**config.mk**
```make
export PLATFORM = asap7
export DESIGN_NAME = bus_arbiter
export DESIGN_NICKNAME = d
export VERILOG_FILES = /design/src/rtl/bus_arbiter_pkg.sv /design/src/rtl/bus_arb_rr_pick.sv /design/src/rtl/bus_arbiter.sv
export SDC_FILE = /design/constraint.sdc
export NUM_CORES = 1
export LEC_CHECK = 0
export ABC_AREA = 1
export BUFFER_PORTS_ARGS = -buffer_cell BUFx2_ASAP7_75t_R
export CAP_MARGIN = 20
export CORE_MARGIN = 1
export CORE_UTILIZATION = 37
export CORNER = BC
export DETAILED_ROUTE_END_ITERATION = 12
export PLACE_DENSITY = 0.94
export SLEW_MARGIN = 10
export SYNTH_ARGS = -nofsm -noshare
export SYNTH_HDL_FRONTEND = slang
export SYNTH_SLANG_ARGS = --single-unit
```
**constraint.sdc**
```tcl
# times in ps, capacitances in fF
create_clock -name clk -period 337 [get_ports clk]
set_clock_uncertainty 20 [all_clocks]
set_input_delay 101.1 -clock clk [delete_from_list [all_inputs] [get_ports clk]]
set_output_delay 101.1 -clock clk [all_outputs]
set_load 5 [all_outputs]
```
**src/rtl/bus_arbiter_pkg.sv**
```systemverilog
// Shared constants and types for the system-bus arbiter: owner index type,
// arbiter state encoding, master indices and the bus-level polarity constants.
package bus_arbiter_pkg;

  localparam int WORD_W  = 32;
  localparam int MST_CNT = 4;

  // Owner index, one of the four masters.
  typedef logic [1:0] bus_owner_t;

  // IDLE: no grant outstanding. OWNED: exactly one grant held low.
  typedef enum logic {
    ARB_STATE_IDLE  = 1'b0,
    ARB_STATE_OWNED = 1'b1
  } arb_state_t;

  localparam bus_owner_t BUS_MASTER_0 = 2'd0;  // instruction fetch
  localparam bus_owner_t BUS_MASTER_1 = 2'd1;  // data port
  localparam bus_owner_t BUS_MASTER_2 = 2'd2;  // DMA
  localparam bus_owner_t BUS_MASTER_3 = 2'd3;  // debug

  // Bus-level encodings: rw high means read, strobes/grants are active-low.
  localparam logic READ     = 1'b1;
  localparam logic WRITE    = 1'b0;
  localparam logic ENABLE_  = 1'b0;
  localparam logic DISABLE_ = 1'b1;

  // One-hot (active-high) mask selecting a single master.
  function automatic logic [MST_CNT-1:0] owner_onehot(input bus_owner_t o);
    return 4'b0001 << o;
  endfunction

endpackage

```
**src/rtl/bus_arb_rr_pick.sv**
```systemverilog
// Combinational 4-way round-robin picker. Scans start, start+1, ... modulo 4
// over the active-high request vector with excluded masters masked off, and
// reports the first hit.
module bus_arb_rr_pick
  import bus_arbiter_pkg::*;
(
  input  logic [MST_CNT-1:0] req,
  input  bus_owner_t         start,
  input  logic [MST_CNT-1:0] excl,
  output logic               found,
  output bus_owner_t         winner
);

  logic [MST_CNT-1:0] cand;
  bus_owner_t         idx;

  // Walk the offsets from farthest to nearest so the nearest hit wins.
  always_comb begin
    cand   = req & ~excl;
    found  = 1'b0;
    winner = start;
    idx    = start;
    for (int k = MST_CNT - 1; k >= 0; k--) begin
      idx = start + bus_owner_t'(k);
      if (cand[idx]) begin
        found  = 1'b1;
        winner = idx;
      end
    end
  end

endmodule

```
**src/rtl/bus_arbiter.sv**
```systemverilog
// Round-robin owner FSM and master-side multiplexer for the shared system bus.
// Grants are registered and held until the owner raises its request; a release
// hands over directly to the next requester without an idle cycle.
//
// Handshake: a master requests by driving m_req_[i] low and owns the bus for
// every cycle m_grnt_[i] is low; it gives the bus back by driving m_req_[i]
// high, which drops the grant after the next rising edge. Owners drive their
// strobe only while granted; strobes of non-owners never reach the bus.
module bus_arbiter
  import bus_arbiter_pkg::*;
#(
  parameter int WORD_W = bus_arbiter_pkg::WORD_W
) (
  input  logic                      clk,
  input  logic                      reset,
  input  logic [MST_CNT-1:0]        m_req_,
  output logic [MST_CNT-1:0]        m_grnt_,
  input  logic [MST_CNT*WORD_W-1:0] m_addr,
  input  logic [MST_CNT-1:0]        m_as_,
  input  logic [MST_CNT-1:0]        m_rw,
  input  logic [MST_CNT*WORD_W-1:0] m_wr_data,
  output logic [WORD_W-1:0]         s_addr,
  output logic                      s_as_,
  output logic                      s_rw,
  output logic [WORD_W-1:0]         s_wr_data,
  output bus_owner_t                arb_owner,
  output logic                      arb_busy,
  output arb_state_t                dbg_state
);

  arb_state_t state_q, state_d;
  bus_owner_t owner_q, owner_d;
  bus_owner_t nxt_q, nxt_d;

  logic [MST_CNT-1:0] pick_req;
  bus_owner_t         pick_start;
  logic [MST_CNT-1:0] pick_excl;
  logic               pick_found;
  bus_owner_t         pick_winner;
  logic               owner_release;

  // The owner's request going high is the only way a tenure ends.
  assign owner_release = (state_q == ARB_STATE_OWNED) && (m_req_[owner_q] == DISABLE_);

  // Idle scans from the saved pointer; a handover scans past the releasing owner.
  always_comb begin
    pick_req   = ~m_req_;
    pick_start = nxt_q;
    pick_excl  = '0;
    if (state_q == ARB_STATE_OWNED) begin
      pick_start = owner_q + 2'd1;
      pick_excl  = owner_onehot(owner_q);
    end
  end

  bus_arb_rr_pick u_pick (
    .req    (pick_req),
    .start  (pick_start),
    .excl   (pick_excl),
    .found  (pick_found),
    .winner (pick_winner)
  );

  // Owner FSM state, owner index and round-robin pointer.
  always_ff @(posedge clk or negedge reset) begin
    if (!reset) begin
      state_q <= ARB_STATE_IDLE;
      owner_q <= BUS_MASTER_0;
      nxt_q   <= BUS_MASTER_0;
    end else begin
      state_q <= state_d;
      owner_q <= owner_d;
      nxt_q   <= nxt_d;
    end
  end

  // Next-state: grant from idle, hold while requested, hand over or go idle on release.
  always_comb begin
    state_d = state_q;
    owner_d = owner_q;
    nxt_d   = nxt_q;
    case (state_q)
      ARB_STATE_IDLE: begin
        if (pick_found) begin
          state_d = ARB_STATE_OWNED;
          owner_d = pick_winner;
        end
      end
      ARB_STATE_OWNED: begin
        if (owner_release) begin
          nxt_d = owner_q + 2'd1;
          if (pick_found) begin
            owner_d = pick_winner;
          end else begin
            state_d = ARB_STATE_IDLE;
          end
        end
      end
      default: begin
        state_d = ARB_STATE_IDLE;
      end
    endcase
  end

  // Grant and status outputs decode straight from registered state.
  always_comb begin
    arb_busy  = (state_q == ARB_STATE_OWNED);
    arb_owner = owner_q;
    dbg_state = state_q;
    m_grnt_   = {MST_CNT{DISABLE_}};
    if (arb_busy) begin
      m_grnt_ = ~owner_onehot(owner_q);
    end
  end

  // Shared-bus mux: the owner's signals, or a quiet read-idle bus.
  always_comb begin
    s_addr    = '0;
    s_as_     = DISABLE_;
    s_rw      = READ;
    s_wr_data = '0;
    if (state_q == ARB_STATE_OWNED) begin
      s_addr    = m_addr[owner_q*WORD_W +: WORD_W];
      s_as_     = m_as_[owner_q];
      s_rw      = m_rw[owner_q];
      s_wr_data = m_wr_data[owner_q*WORD_W +: WORD_W];
    end
  end

endmodule

```
# [Yosys cells after proc, flatten, opt, wreduce, memory -nomap -nowiden]
# Index checks and enable logic that the tools add are counted.
[word_totals] word_cells=58 ff_bits=5 inputBits=270
[classes] n_mux=35 n_shift=3 bitwise_logic=5 eq_ne=1 addsub=4 order_cmp=5 reduce_logical=2
[ops] op="128-bit by 8-bit variable part select with 32-bit output" n=2
[ops] op="32-bit 2-to-1 mux" n=2
[ops] op="2-bit by 3-bit less-than comparator with 1-bit output, second input constant" n=5
[ops] op="1-bit 2-to-1 mux" n=15
[ops] op="1-bit binary-select mux with 2-bit select" n=7
[ops] op="2-bit 2-to-1 mux" n=7
[ops] op="4-bit inverter" n=3
[ops] op="4-bit 2-to-1 mux" n=2
[ops] op="2-bit by 1-bit adder with 2-bit output, second input constant" n=2
[ops] op="2-bit adder, second input constant" n=2
[ops] op="4-bit bitwise AND" n=1
[ops] op="2-bit one-hot mux with 2 select lines" n=1
[ops] op="1-bit by 2-bit << shifter with 4-bit output, first input constant" n=1
[ops] op="2-bit by 1-bit inequality test with 1-bit output, second input constant" n=1
[ops] op="1-bit one-hot mux with 2 select lines" n=1
[ops] op="2-bit AND reduction" n=1
[ops] op="1-bit logical AND" n=1
[ops] op="1-bit inverter" n=1

# [Depth between registers and ports, before layout]
# Gate-level depths: netlist (run 1).
[logic_depth] depth_word=13 mapped_depth=12 depth_no_buf=11

# [Modules after synthesis]
# A second synthesis (run 1) with hierarchy kept.
[unflattened] hier_cells=356 hier_area_um2=41.218
[by_module_without_submodules] module="bus_arbiter" area_each_um2=34.190 cells_per_inst=290 seq_area_each_um2=1.895 n_inst=1
[by_module_without_submodules] module="bus_arb_rr_pick" area_each_um2=7.028 cells_per_inst=66 seq_area_each_um2=0.000 n_inst=1

# [Worst setup path after synthesis (run 1)]
# No wires, ideal clock.
[synth_path] path_type="reg-to-output" start="reg state_q, in the netlist arb_busy" end="out s_wr_data[23]" arrival_ps=185.5 path_slack_ps=30.4 path_buffers=3 stages_incl_launch_ff=6 path_cell_list="DFFASRHQNx1 > INVx5 > BUFx3 > BUFx2 > BUFx2 > OA21x2"
[synth_via] elab_chain_len=1
[synth_rtl] item="start, declared" line="bus_arbiter.sv:31" text="arb_state_t state_q, state_d;"
[synth_rtl] item="start signal, assigned" line="bus_arbiter.sv:71" text="state_q <= state_d;"
[synth_rtl] item="32-bit 2-to-1 mux" line="bus_arbiter.sv:122" text="if (state_q == ARB_STATE_OWNED) begin"
[synth_rtl] item="end, declared" line="bus_arbiter.sv:25" text="output logic [WORD_W-1:0] s_wr_data,"
# Every way passes these cells.

# [Final worst setup path (run 1)]
[layout_path] start="reg owner_q[1], in the netlist arb_owner[1]" end="out s_wr_data[13]"
[layout_via] elab_chain_len=2
[layout_rtl] item="start, declared" line="bus_arbiter.sv:32" text="bus_owner_t owner_q, owner_d;"
[layout_rtl] item="start signal, assigned" line="bus_arbiter.sv:72" text="owner_q <= owner_d;"
[layout_rtl] item="128-bit by 8-bit variable part select with 32-bit output" line="bus_arbiter.sv:126" text="s_wr_data = m_wr_data[owner_q*WORD_W +: WORD_W];"
[layout_rtl] item="32-bit 2-to-1 mux" line="bus_arbiter.sv:122"
# Every way passes these cells.

==> summary.md, run 1 <==
| Metric | Value |
|---|---|
| Status | `complete, no violations` |
| Critical path startpoint category | `flip-flop` |
| Clock insertion delay at the later pin of the skew report | `28 ps` |
| Area post-placement | `62.8 um^2` |
| Die X | `12.0 um` |
| Register area share after synthesis | `5.11%` |
| CTS Root Cell | `BUFx2` |
| Hold Path Origin | `nxt_q[1]$_DFFE_PN0P_` |
| Worst-path fanout max | `44` |
| Share of flip-flops with an asynchronous set or reset | `100%` |
| Starting density of the core | `38.4%` |
| Crit path cell chain | `BUFx3, AND2x2, BUFx12f, AO22x1, OA21x2, BUFx2` |
| Most frequent cells after synthesis | `128 x AO22x1, 66 x OA21x2, 36 x BUFx2` |
| CP Class | `reg2out` |
| RR Endpoint | `arb_owner[0]$_DFFE_PN0P_` |
| Cell family with most CP delay | `buffers and inverters` |
| Via density | `7.39` |
| Worst EP arrival | `212 ps` |
| Largest net degree at the start of global routing | `45` |
| Final net count | `921` |
| Design Area, Final | `64.1 um^2` |
| Slew Viols, Final | `0` |
| Max-cap violation count | `0` |
| Largest cells by area after synthesis | `AO22x1 45%, OA21x2 18%, BUFx2 7.1%, DFFASRHQNx1 5.1%, NAND2x1 4.5%` |
| Hold Path Class | `reg2reg` |
| RePlAce Congestion | `0.583` |
| Final period util | `98.8%` |
| Global-route wire length before repair | `2790 um` |
| Worst setup EP type | `output pin` |
| Num ports | `344` |
| Achievable Freq | `3000 MHz` |
| Top-area cell type share of the netlist area | `45.3%` |
| Hold Path Stages | `2` |
| Routed vias | `5,336` |
| Max Buffers Root-to-Sink | `2` |
| Worst EP required | `216 ps` |
| Worst Tran Pin Value | `81.6 ps` |
| Initial DRC count | `107` |
| Routed WL per cell | `2.64 um` |
| Slew headroom | `74.5%` |
| Routed Antenna Nets | `0` |
| Synthesis-to-layout area growth | `72.7%` |
| Final Critical Period | `333 ps` |
| Gr ovfl total | `0` |
| Crit-path max cell delay | `56 ps` |
| GRT Util Overall | `15.1%` |
| Most numerous cell in the Yosys netlist | `AO22x1` |
| CTS tree | `built` |
| Share of cells above drive strength 1 | `69.7%` |
| TritonCTS buffer count | `3` |
| Buf/Inv on CP | `3` |
| Netlist cell types | `25` |
| Warnings, synthesis | `1` |
| Post-route setup TNS | `0 ps` |
| Diode count | `0` |
| Post-synth top area cell | `AO22x1` |
| Clock sink count | `5` |
| Vias in the first global route | `5,154` |
| Final Hold Viols | `0` |
| Most used DFF post-synth | `DFFASRHQNx1` |
| Unrepaired setup endpoints after global routing | `yes` |
| Die area | `144 um^2` |
| DP Wirelength | `1610 um` |
| Hold Path End | `nxt_q[1]$_DFFE_PN0P_` |
| Port Buffers | `343` |
| R2R depth | `10` |
| Fill cell count | `503` |
| Routed Wire Length | `1910 um` |
| Die Y | `12.0 um` |
| Avg Inst Size Synth | `0.116 um^2` |
| CTS Hold Bufs | `0` |
| H-tree depth | `1` |
| Yosys reg bits | `5` |
| DRC viols | `0` |
| Hold Slack | `32.7 ps` |
| CP max stage cell | `DFFASRHQNx1` |
| Clk pin slew, worst setup/hold paths | `11 ps` |
| Row Count | `36` |
| Endpoints failing setup | `0` |
| Reg-to-reg setup timing slack | `55 ps` |
| R2R Path Start | `arb_busy$_DFF_PN0_` |
| Syn Inst Count | `321` |
| DRT Pass-1 Iters | `4` |
| CORE AREA | `96.6 um^2` |
| Post-Synthesis Cell Area | `37.1 um^2` |
-- state kept, by name, indices dropped and copies added (netlist names) --
register and count:
nxt_q 2, arb_busy 1, arb_owner 2
-- worst min-delay path: stages (launching register included) --
cell and delay (ps):
DFFASRHQNx1 45, NAND2x1 8, OA21x2 12
-- stage by stage --
stage | instances | setup WS (ps) | utilization [%]
after floorplan | 325 | 30.4 | -
after global placement | 714 | 27.4 | 65.0
after detailed placement | 714 | 24.4 | 65.0
after CTS | 721 | 0.141 | 65.8
after global routing | 722 | -1.10 | 66.3
final | 722 | 4.11 | 66.3
-- final cells by class --
| type | count | area [um^2] | area share (%) |
|---|---|---|---|
| Multi-Input combinational cell | 271 | 32.0 | 49.9 |
| Timing Repair Buffer | 360 | 27.1 | 42.3 |
| Tap cell | 72 | 2.10 | 3.28 |
| Sequential cell | 5 | 1.90 | 2.96 |
| Inverter | 5 | 0.335 | 0.523 |
| Clock buffer | 4 | 0.452 | 0.706 |
| Tie cell | 5 | 0.219 | 0.341 |
-- layout by cell type (no fill, tap or decap), drive strengths merged --
| cell | instances |
|---|---|
| AO21 | 2 |
| OA21 | 66 |
| AND2 | 4 |
| AOI22 | 3 |
| OR4 | 1 |
| NAND2 | 21 |
| BUF | 364 |
| AO221 | 4 |
| OAI21 | 8 |
| XNOR2 | 1 |
| AOI21 | 11 |
| INV | 5 |
| TIEHI | 5 |
| NOR2 | 20 |
| XOR2 | 2 |
| DFFASRHQN | 5 |
| AO22 | 128 |
-- logic make-up (layout without fill, tap and decap cells) --
logic type,count (synthesis),after routing,synth area share (%)
other,1,5,0.118
and+or+nand+nor,46,46,12.0
buffers and inverters,44,369,8.84
xor gates and xnor gates,3,3,1.30
AOI/OAI and AO/OA,222,222,72.7
DFF,5,5,5.11
-- repair_timing --
action                                  CTS  global route
pin swaps                                 0             2
setup buffers                             3             1
endpoints found under the setup margin   36            66
gates resized for setup                   0            20
-- routing by layer --
| layer | GRT usage (%) | vias to the layer above | routed length, um |
|---|---|---|---|
| M2 | 29.2 | 2553 | 575 |
| M5 | 9.88 | 0 | 231 |
| M3 | 28.2 | 617 | 821 |
| M7 | 0 | - | 0 |
| M4 | 7.11 | 233 | 278 |
| M1 | - | 1933 | - |
| M6 | 0 | 0 | 0 |
-- how the worst max path moves through the flow --
stage	from	slack, ps	cells after the start	to
after CTS	arb_owner[1]$_DFFE_PN0P_	0.1	6	s_rw
after global placement	arb_owner[1]$_DFFE_PN0P_	27	6	s_wr_data[0]
after global routing	arb_owner[1]$_DFFE_PN0P_	-1	6	s_rw
after detailed placement	arb_owner[1]$_DFFE_PN0P_	24	6	s_rw
after floorplan	arb_busy$_DFF_PN0_	30	5	s_wr_data[23]
final	arb_owner[1]$_DFFE_PN0P_	4	6	s_wr_data[13]
Power of run 1 is left out: the tool's default activity adds up to more than one toggle a clock period on the data nets, which glitch-free logic cannot reach.
==> run 2, diff against run 1 <==
- CORE_MARGIN: 1 -> not set
- CORE_UTILIZATION: 37 -> 38
- MAX_ROUTING_LAYER: not set -> M5
- PLACE_DENSITY: 0.94 -> 0.93
- SYNTH_HIERARCHICAL: not set -> 1
- SYNTH_MINIMUM_KEEP_SIZE: not set -> 0
==> run 2 against run 1 <==
Compared with the run above:
- the run now ends with setup timing unresolved
- maximum frequency fell by 4.3%
- routed wire length fell by 4.2%
- register-to-register slack got worse by 34 ps
- synthesized area rose by 11%
- global-route usage rose by 2.3 points
- final area rose by 4.7%
- via count fell by 0.34%
- critical path depth fell by 1
- critical path type unchanged
- largest cell class unchanged
==> summary.md, run 2 <==
| Metric | Value |
|---|---|
| Status | `complete, but fails checks` |
| Failing checks | `setup timing` |
| DRT Pass-1 Iters | `3 (-1)` |
| Critical path startpoint category | `flip-flop` |
| Reg-to-reg setup timing slack | `21 ps (-34 ps)` |
| Gr ovfl total | `0 (unchanged)` |
| RePlAce Congestion | `0.667 (+14%)` |
| CORE AREA | `106 um^2 (+10%)` |
| CP endpoint | `s_addr[11]` |
| Final net count | `959 (+4.1%)` |
| Die area | `154 um^2 (+6.8%)` |
| Clock sink count | `5 (unchanged)` |
| Initial DRC count | `113 (+5.6%)` |
| Final Critical Period | `348 ps (+15.1 ps)` |
| Core Util, Final | `63.0% (-3.3 points)` |
| Global-route wire length before repair | `2640 um (-5.4%)` |
| Row Count | `38 (+5.6%)` |
| Avg Inst Size Synth | `0.116 um^2 (+0.16%)` |
| Slew Viols, Final | `0 (unchanged)` |
| Num ports | `344 (unchanged)` |
| Max-cap violation count | `0 (unchanged)` |
| Fill cell count | `524 (+4.2%)` |
| Most numerous cell in the Yosys netlist | `AO22x1` |
| R2R Path Start | `arb_owner[0]$_DFFE_PN0P_` |
| Share of cells above drive strength 1 | `66.6% (-3.1 points)` |
| Worst setup EP type | `output pin` |
| Hold Path Class | `reg2reg` |
| Largest cells by area after synthesis | `AO22x1 41%, OA21x2 16%, DFFASRHQNx1 4.6%, NAND2x1 4.5%, BUFx2 4.4%` |
| Worst EP required | `216 ps (about the same)` |
| Warnings, synthesis | `33 (+32)` |
| Share of flip-flops with an asynchronous set or reset | `100% (unchanged)` |
| Final Hold Viols | `0 (unchanged)` |
| Most frequent cells after synthesis | `130 x AO22x1, 65 x OA21x2, 25 x BUFx2` |
| Netlist cell types | `29 (+16%)` |
| CP Class | `reg2out` |
| Register area | `1.90 um^2 (unchanged)` |
| Max Buffers Root-to-Sink | `2 (unchanged)` |
| RR Endpoint | `arb_owner[0]$_DFFE_PN0P_` |
| Post-route setup slack | `-11.0 ps (-15.1 ps)` |
| Commonest non-fill, non-tap cell in the layout | `BUFx2` |
| Port Buffers | `343 (unchanged)` |
| Worst EP arrival | `227 ps (+15 ps)` |
| Routed Antenna Nets | `0 (unchanged)` |
| Most used DFF post-synth | `DFFASRHQNx1` |
| Vias in the first global route | `5,295 (+2.7%)` |
| R2R depth | `15 (+5)` |
| CTS Hold Bufs | `0 (unchanged)` |
| CTS Root Cell | `BUFx2` |
| Routed vias | `5,318 (-0.34%)` |
| Post-route setup TNS | `-285 ps (-285 ps)` |
| Worst Tran Pin Value | `125 ps (+43.2 ps)` |
| Die Y | `12.4 um (+3.3%)` |
| Via density | `6.96 (-5.8%)` |
| Endpoints failing setup | `42 (+42)` |
| Routed WL per cell | `2.39 um (-9.5%)` |
| Non-filler cells, final | `764 (+5.8%)` |
| Clock insertion delay at the later pin of the skew report | `26 ps (-2 ps)` |
| CP Launch Point | `arb_owner[0]$_DFFE_PN0P_` |
| CTS tree | `built` |
| Starting density of the core | `38.7% (+0.33 points)` |
| Achievable Freq | `2870 MHz (-4.3%)` |
| Slew headroom | `61.0% (-13 points)` |
| Post-synth top area cell | `AO22x1` |
| TritonCTS buffer count | `3 (unchanged)` |
| Commonest cells after routing, fill and taps aside | `347 x BUFx2, 127 x AO22x1, 65 x OA21x2` |
| Worst-path fanout max | `66 (+50%)` |
| Diode count | `0 (unchanged)` |
| Register area share after synthesis | `4.60% (-0.51 points)` |
| Largest net degree at the start of global routing | `67 (+49%)` |
| DRC viols | `0 (unchanged)` |
| Syn Inst Count | `356 (+11%)` |
| Placed cells | `752 (+5.3%)` |
| Yosys reg bits | `5 (unchanged)` |
| Post-Synthesis Cell Area | `41.2 um^2 (+11%)` |
| GRT Util Overall | `17.4% (+2.3 points)` |
| Final period util | `103% (+4.5 points)` |
| DP Wirelength | `1550 um (-3.5%)` |
| H-tree depth | `1 (unchanged)` |
| Top-area cell type share of the netlist area | `41.4% (-3.9 points)` |
| Synthesis-to-layout area growth | `62.7%` |
| Area of the multi-input gates | `33.7 um^2 (+5.4%)` |
| Routed Wire Length | `1830 um (-4.2%)` |
| Die X | `12.4 um (+3.3%)` |
| Clk pin slew, worst setup/hold paths | `9 ps (-2 ps)` |
==> run 2: cell types whose count changed after synthesis, sizes merged, moves of 3 or more <==
cell / before / now
INV: 5 / 24
NOR2: 20 / 15
OAI21: 8 / 14
NAND3: 0 / 7
AOI22: 3 / 0
AND3: 0 / 4
==> run 2: cells by family after synthesis <==
family / count (synthesis) / share of synthesized area (%)
buffers and inverters: 65 / 13.9
AOI/OAI and AO/OA: 224 / 65.6
DFF: 5 / 4.60
xor gates and xnor gates: 1 / 0.424
and+or+nand+nor: 60 / 15.4
other: 1 / 0.106
==> run 2: how the worst min path moves through the flow <==
stage	from	endpoint	slack, ps	cells after the start
after floorplan	nxt_q[1]$_DFFE_PN0P_	nxt_q[1]$_DFFE_PN0P_	28	3
after global placement	nxt_q[1]$_DFFE_PN0P_	nxt_q[1]$_DFFE_PN0P_	29	3
after detailed placement	arb_owner[0]$_DFFE_PN0P_	nxt_q[0]$_DFFE_PN0P_	29	1
after CTS	arb_owner[0]$_DFFE_PN0P_	nxt_q[0]$_DFFE_PN0P_	30	1
after global routing	arb_owner[0]$_DFFE_PN0P_	nxt_q[0]$_DFFE_PN0P_	31	1
final	arb_owner[0]$_DFFE_PN0P_	nxt_q[0]$_DFFE_PN0P_	30	1
==> run 2: per-stage QoR <==
step / hold slack [ps] / worst slack (ps) / instance area, um^2
floorplan: 27.9 / 50.2 / 41.4
global placement: 29.1 / 26.9 / 65.9
detailed placement: 29.4 / 25.5 / 65.9
CTS: 29.9 / 3.47 / 66.3
global route: 31.2 / -14.1 / 67.1
finish: 30.1 / -11.0 / 67.1
==> run 2: layer usage <==
| metal | up-vias | GRT usage, % | wire, um |
|---|---|---|---|
| M6 | 0 | - | 0 |
| M1 | 2033 | - | - |
| M7 | - | - | 0 |
| M2 | 2542 | 26.8 | 538 |
| M3 | 558 | 25.3 | 766 |
| M4 | 185 | 6.58 | 318 |
| M5 | 0 | 6.89 | 204 |
==> run 2: final cells by class <==
type | count | area share (%)
clock buffers | 4 | 0.435
tie cells | 5 | 0.326
repair buffers | 364 | 40.9
well taps | 76 | 3.31
flip-flops and latches | 5 | 2.83
inverters | 24 | 2.02
multi-input cells | 286 | 50.2
==> run 2: repair_timing <==
action	4_1_cts	5_1_grt
endpoints found under the setup margin	53	65
gates cloned	1	2
gates resized for setup	2	8
pin swaps	0	2
setup buffers	0	5
==> run 2: critical path, stage by stage, from the launching register on <==
cell and delay (ps):
DFFASRHQNx1 44, BUFx6f 23, AND2x4 25, AO22x1 36, OA21x2 17, BUFx2 19
Power of run 2 is left out for the same reason.
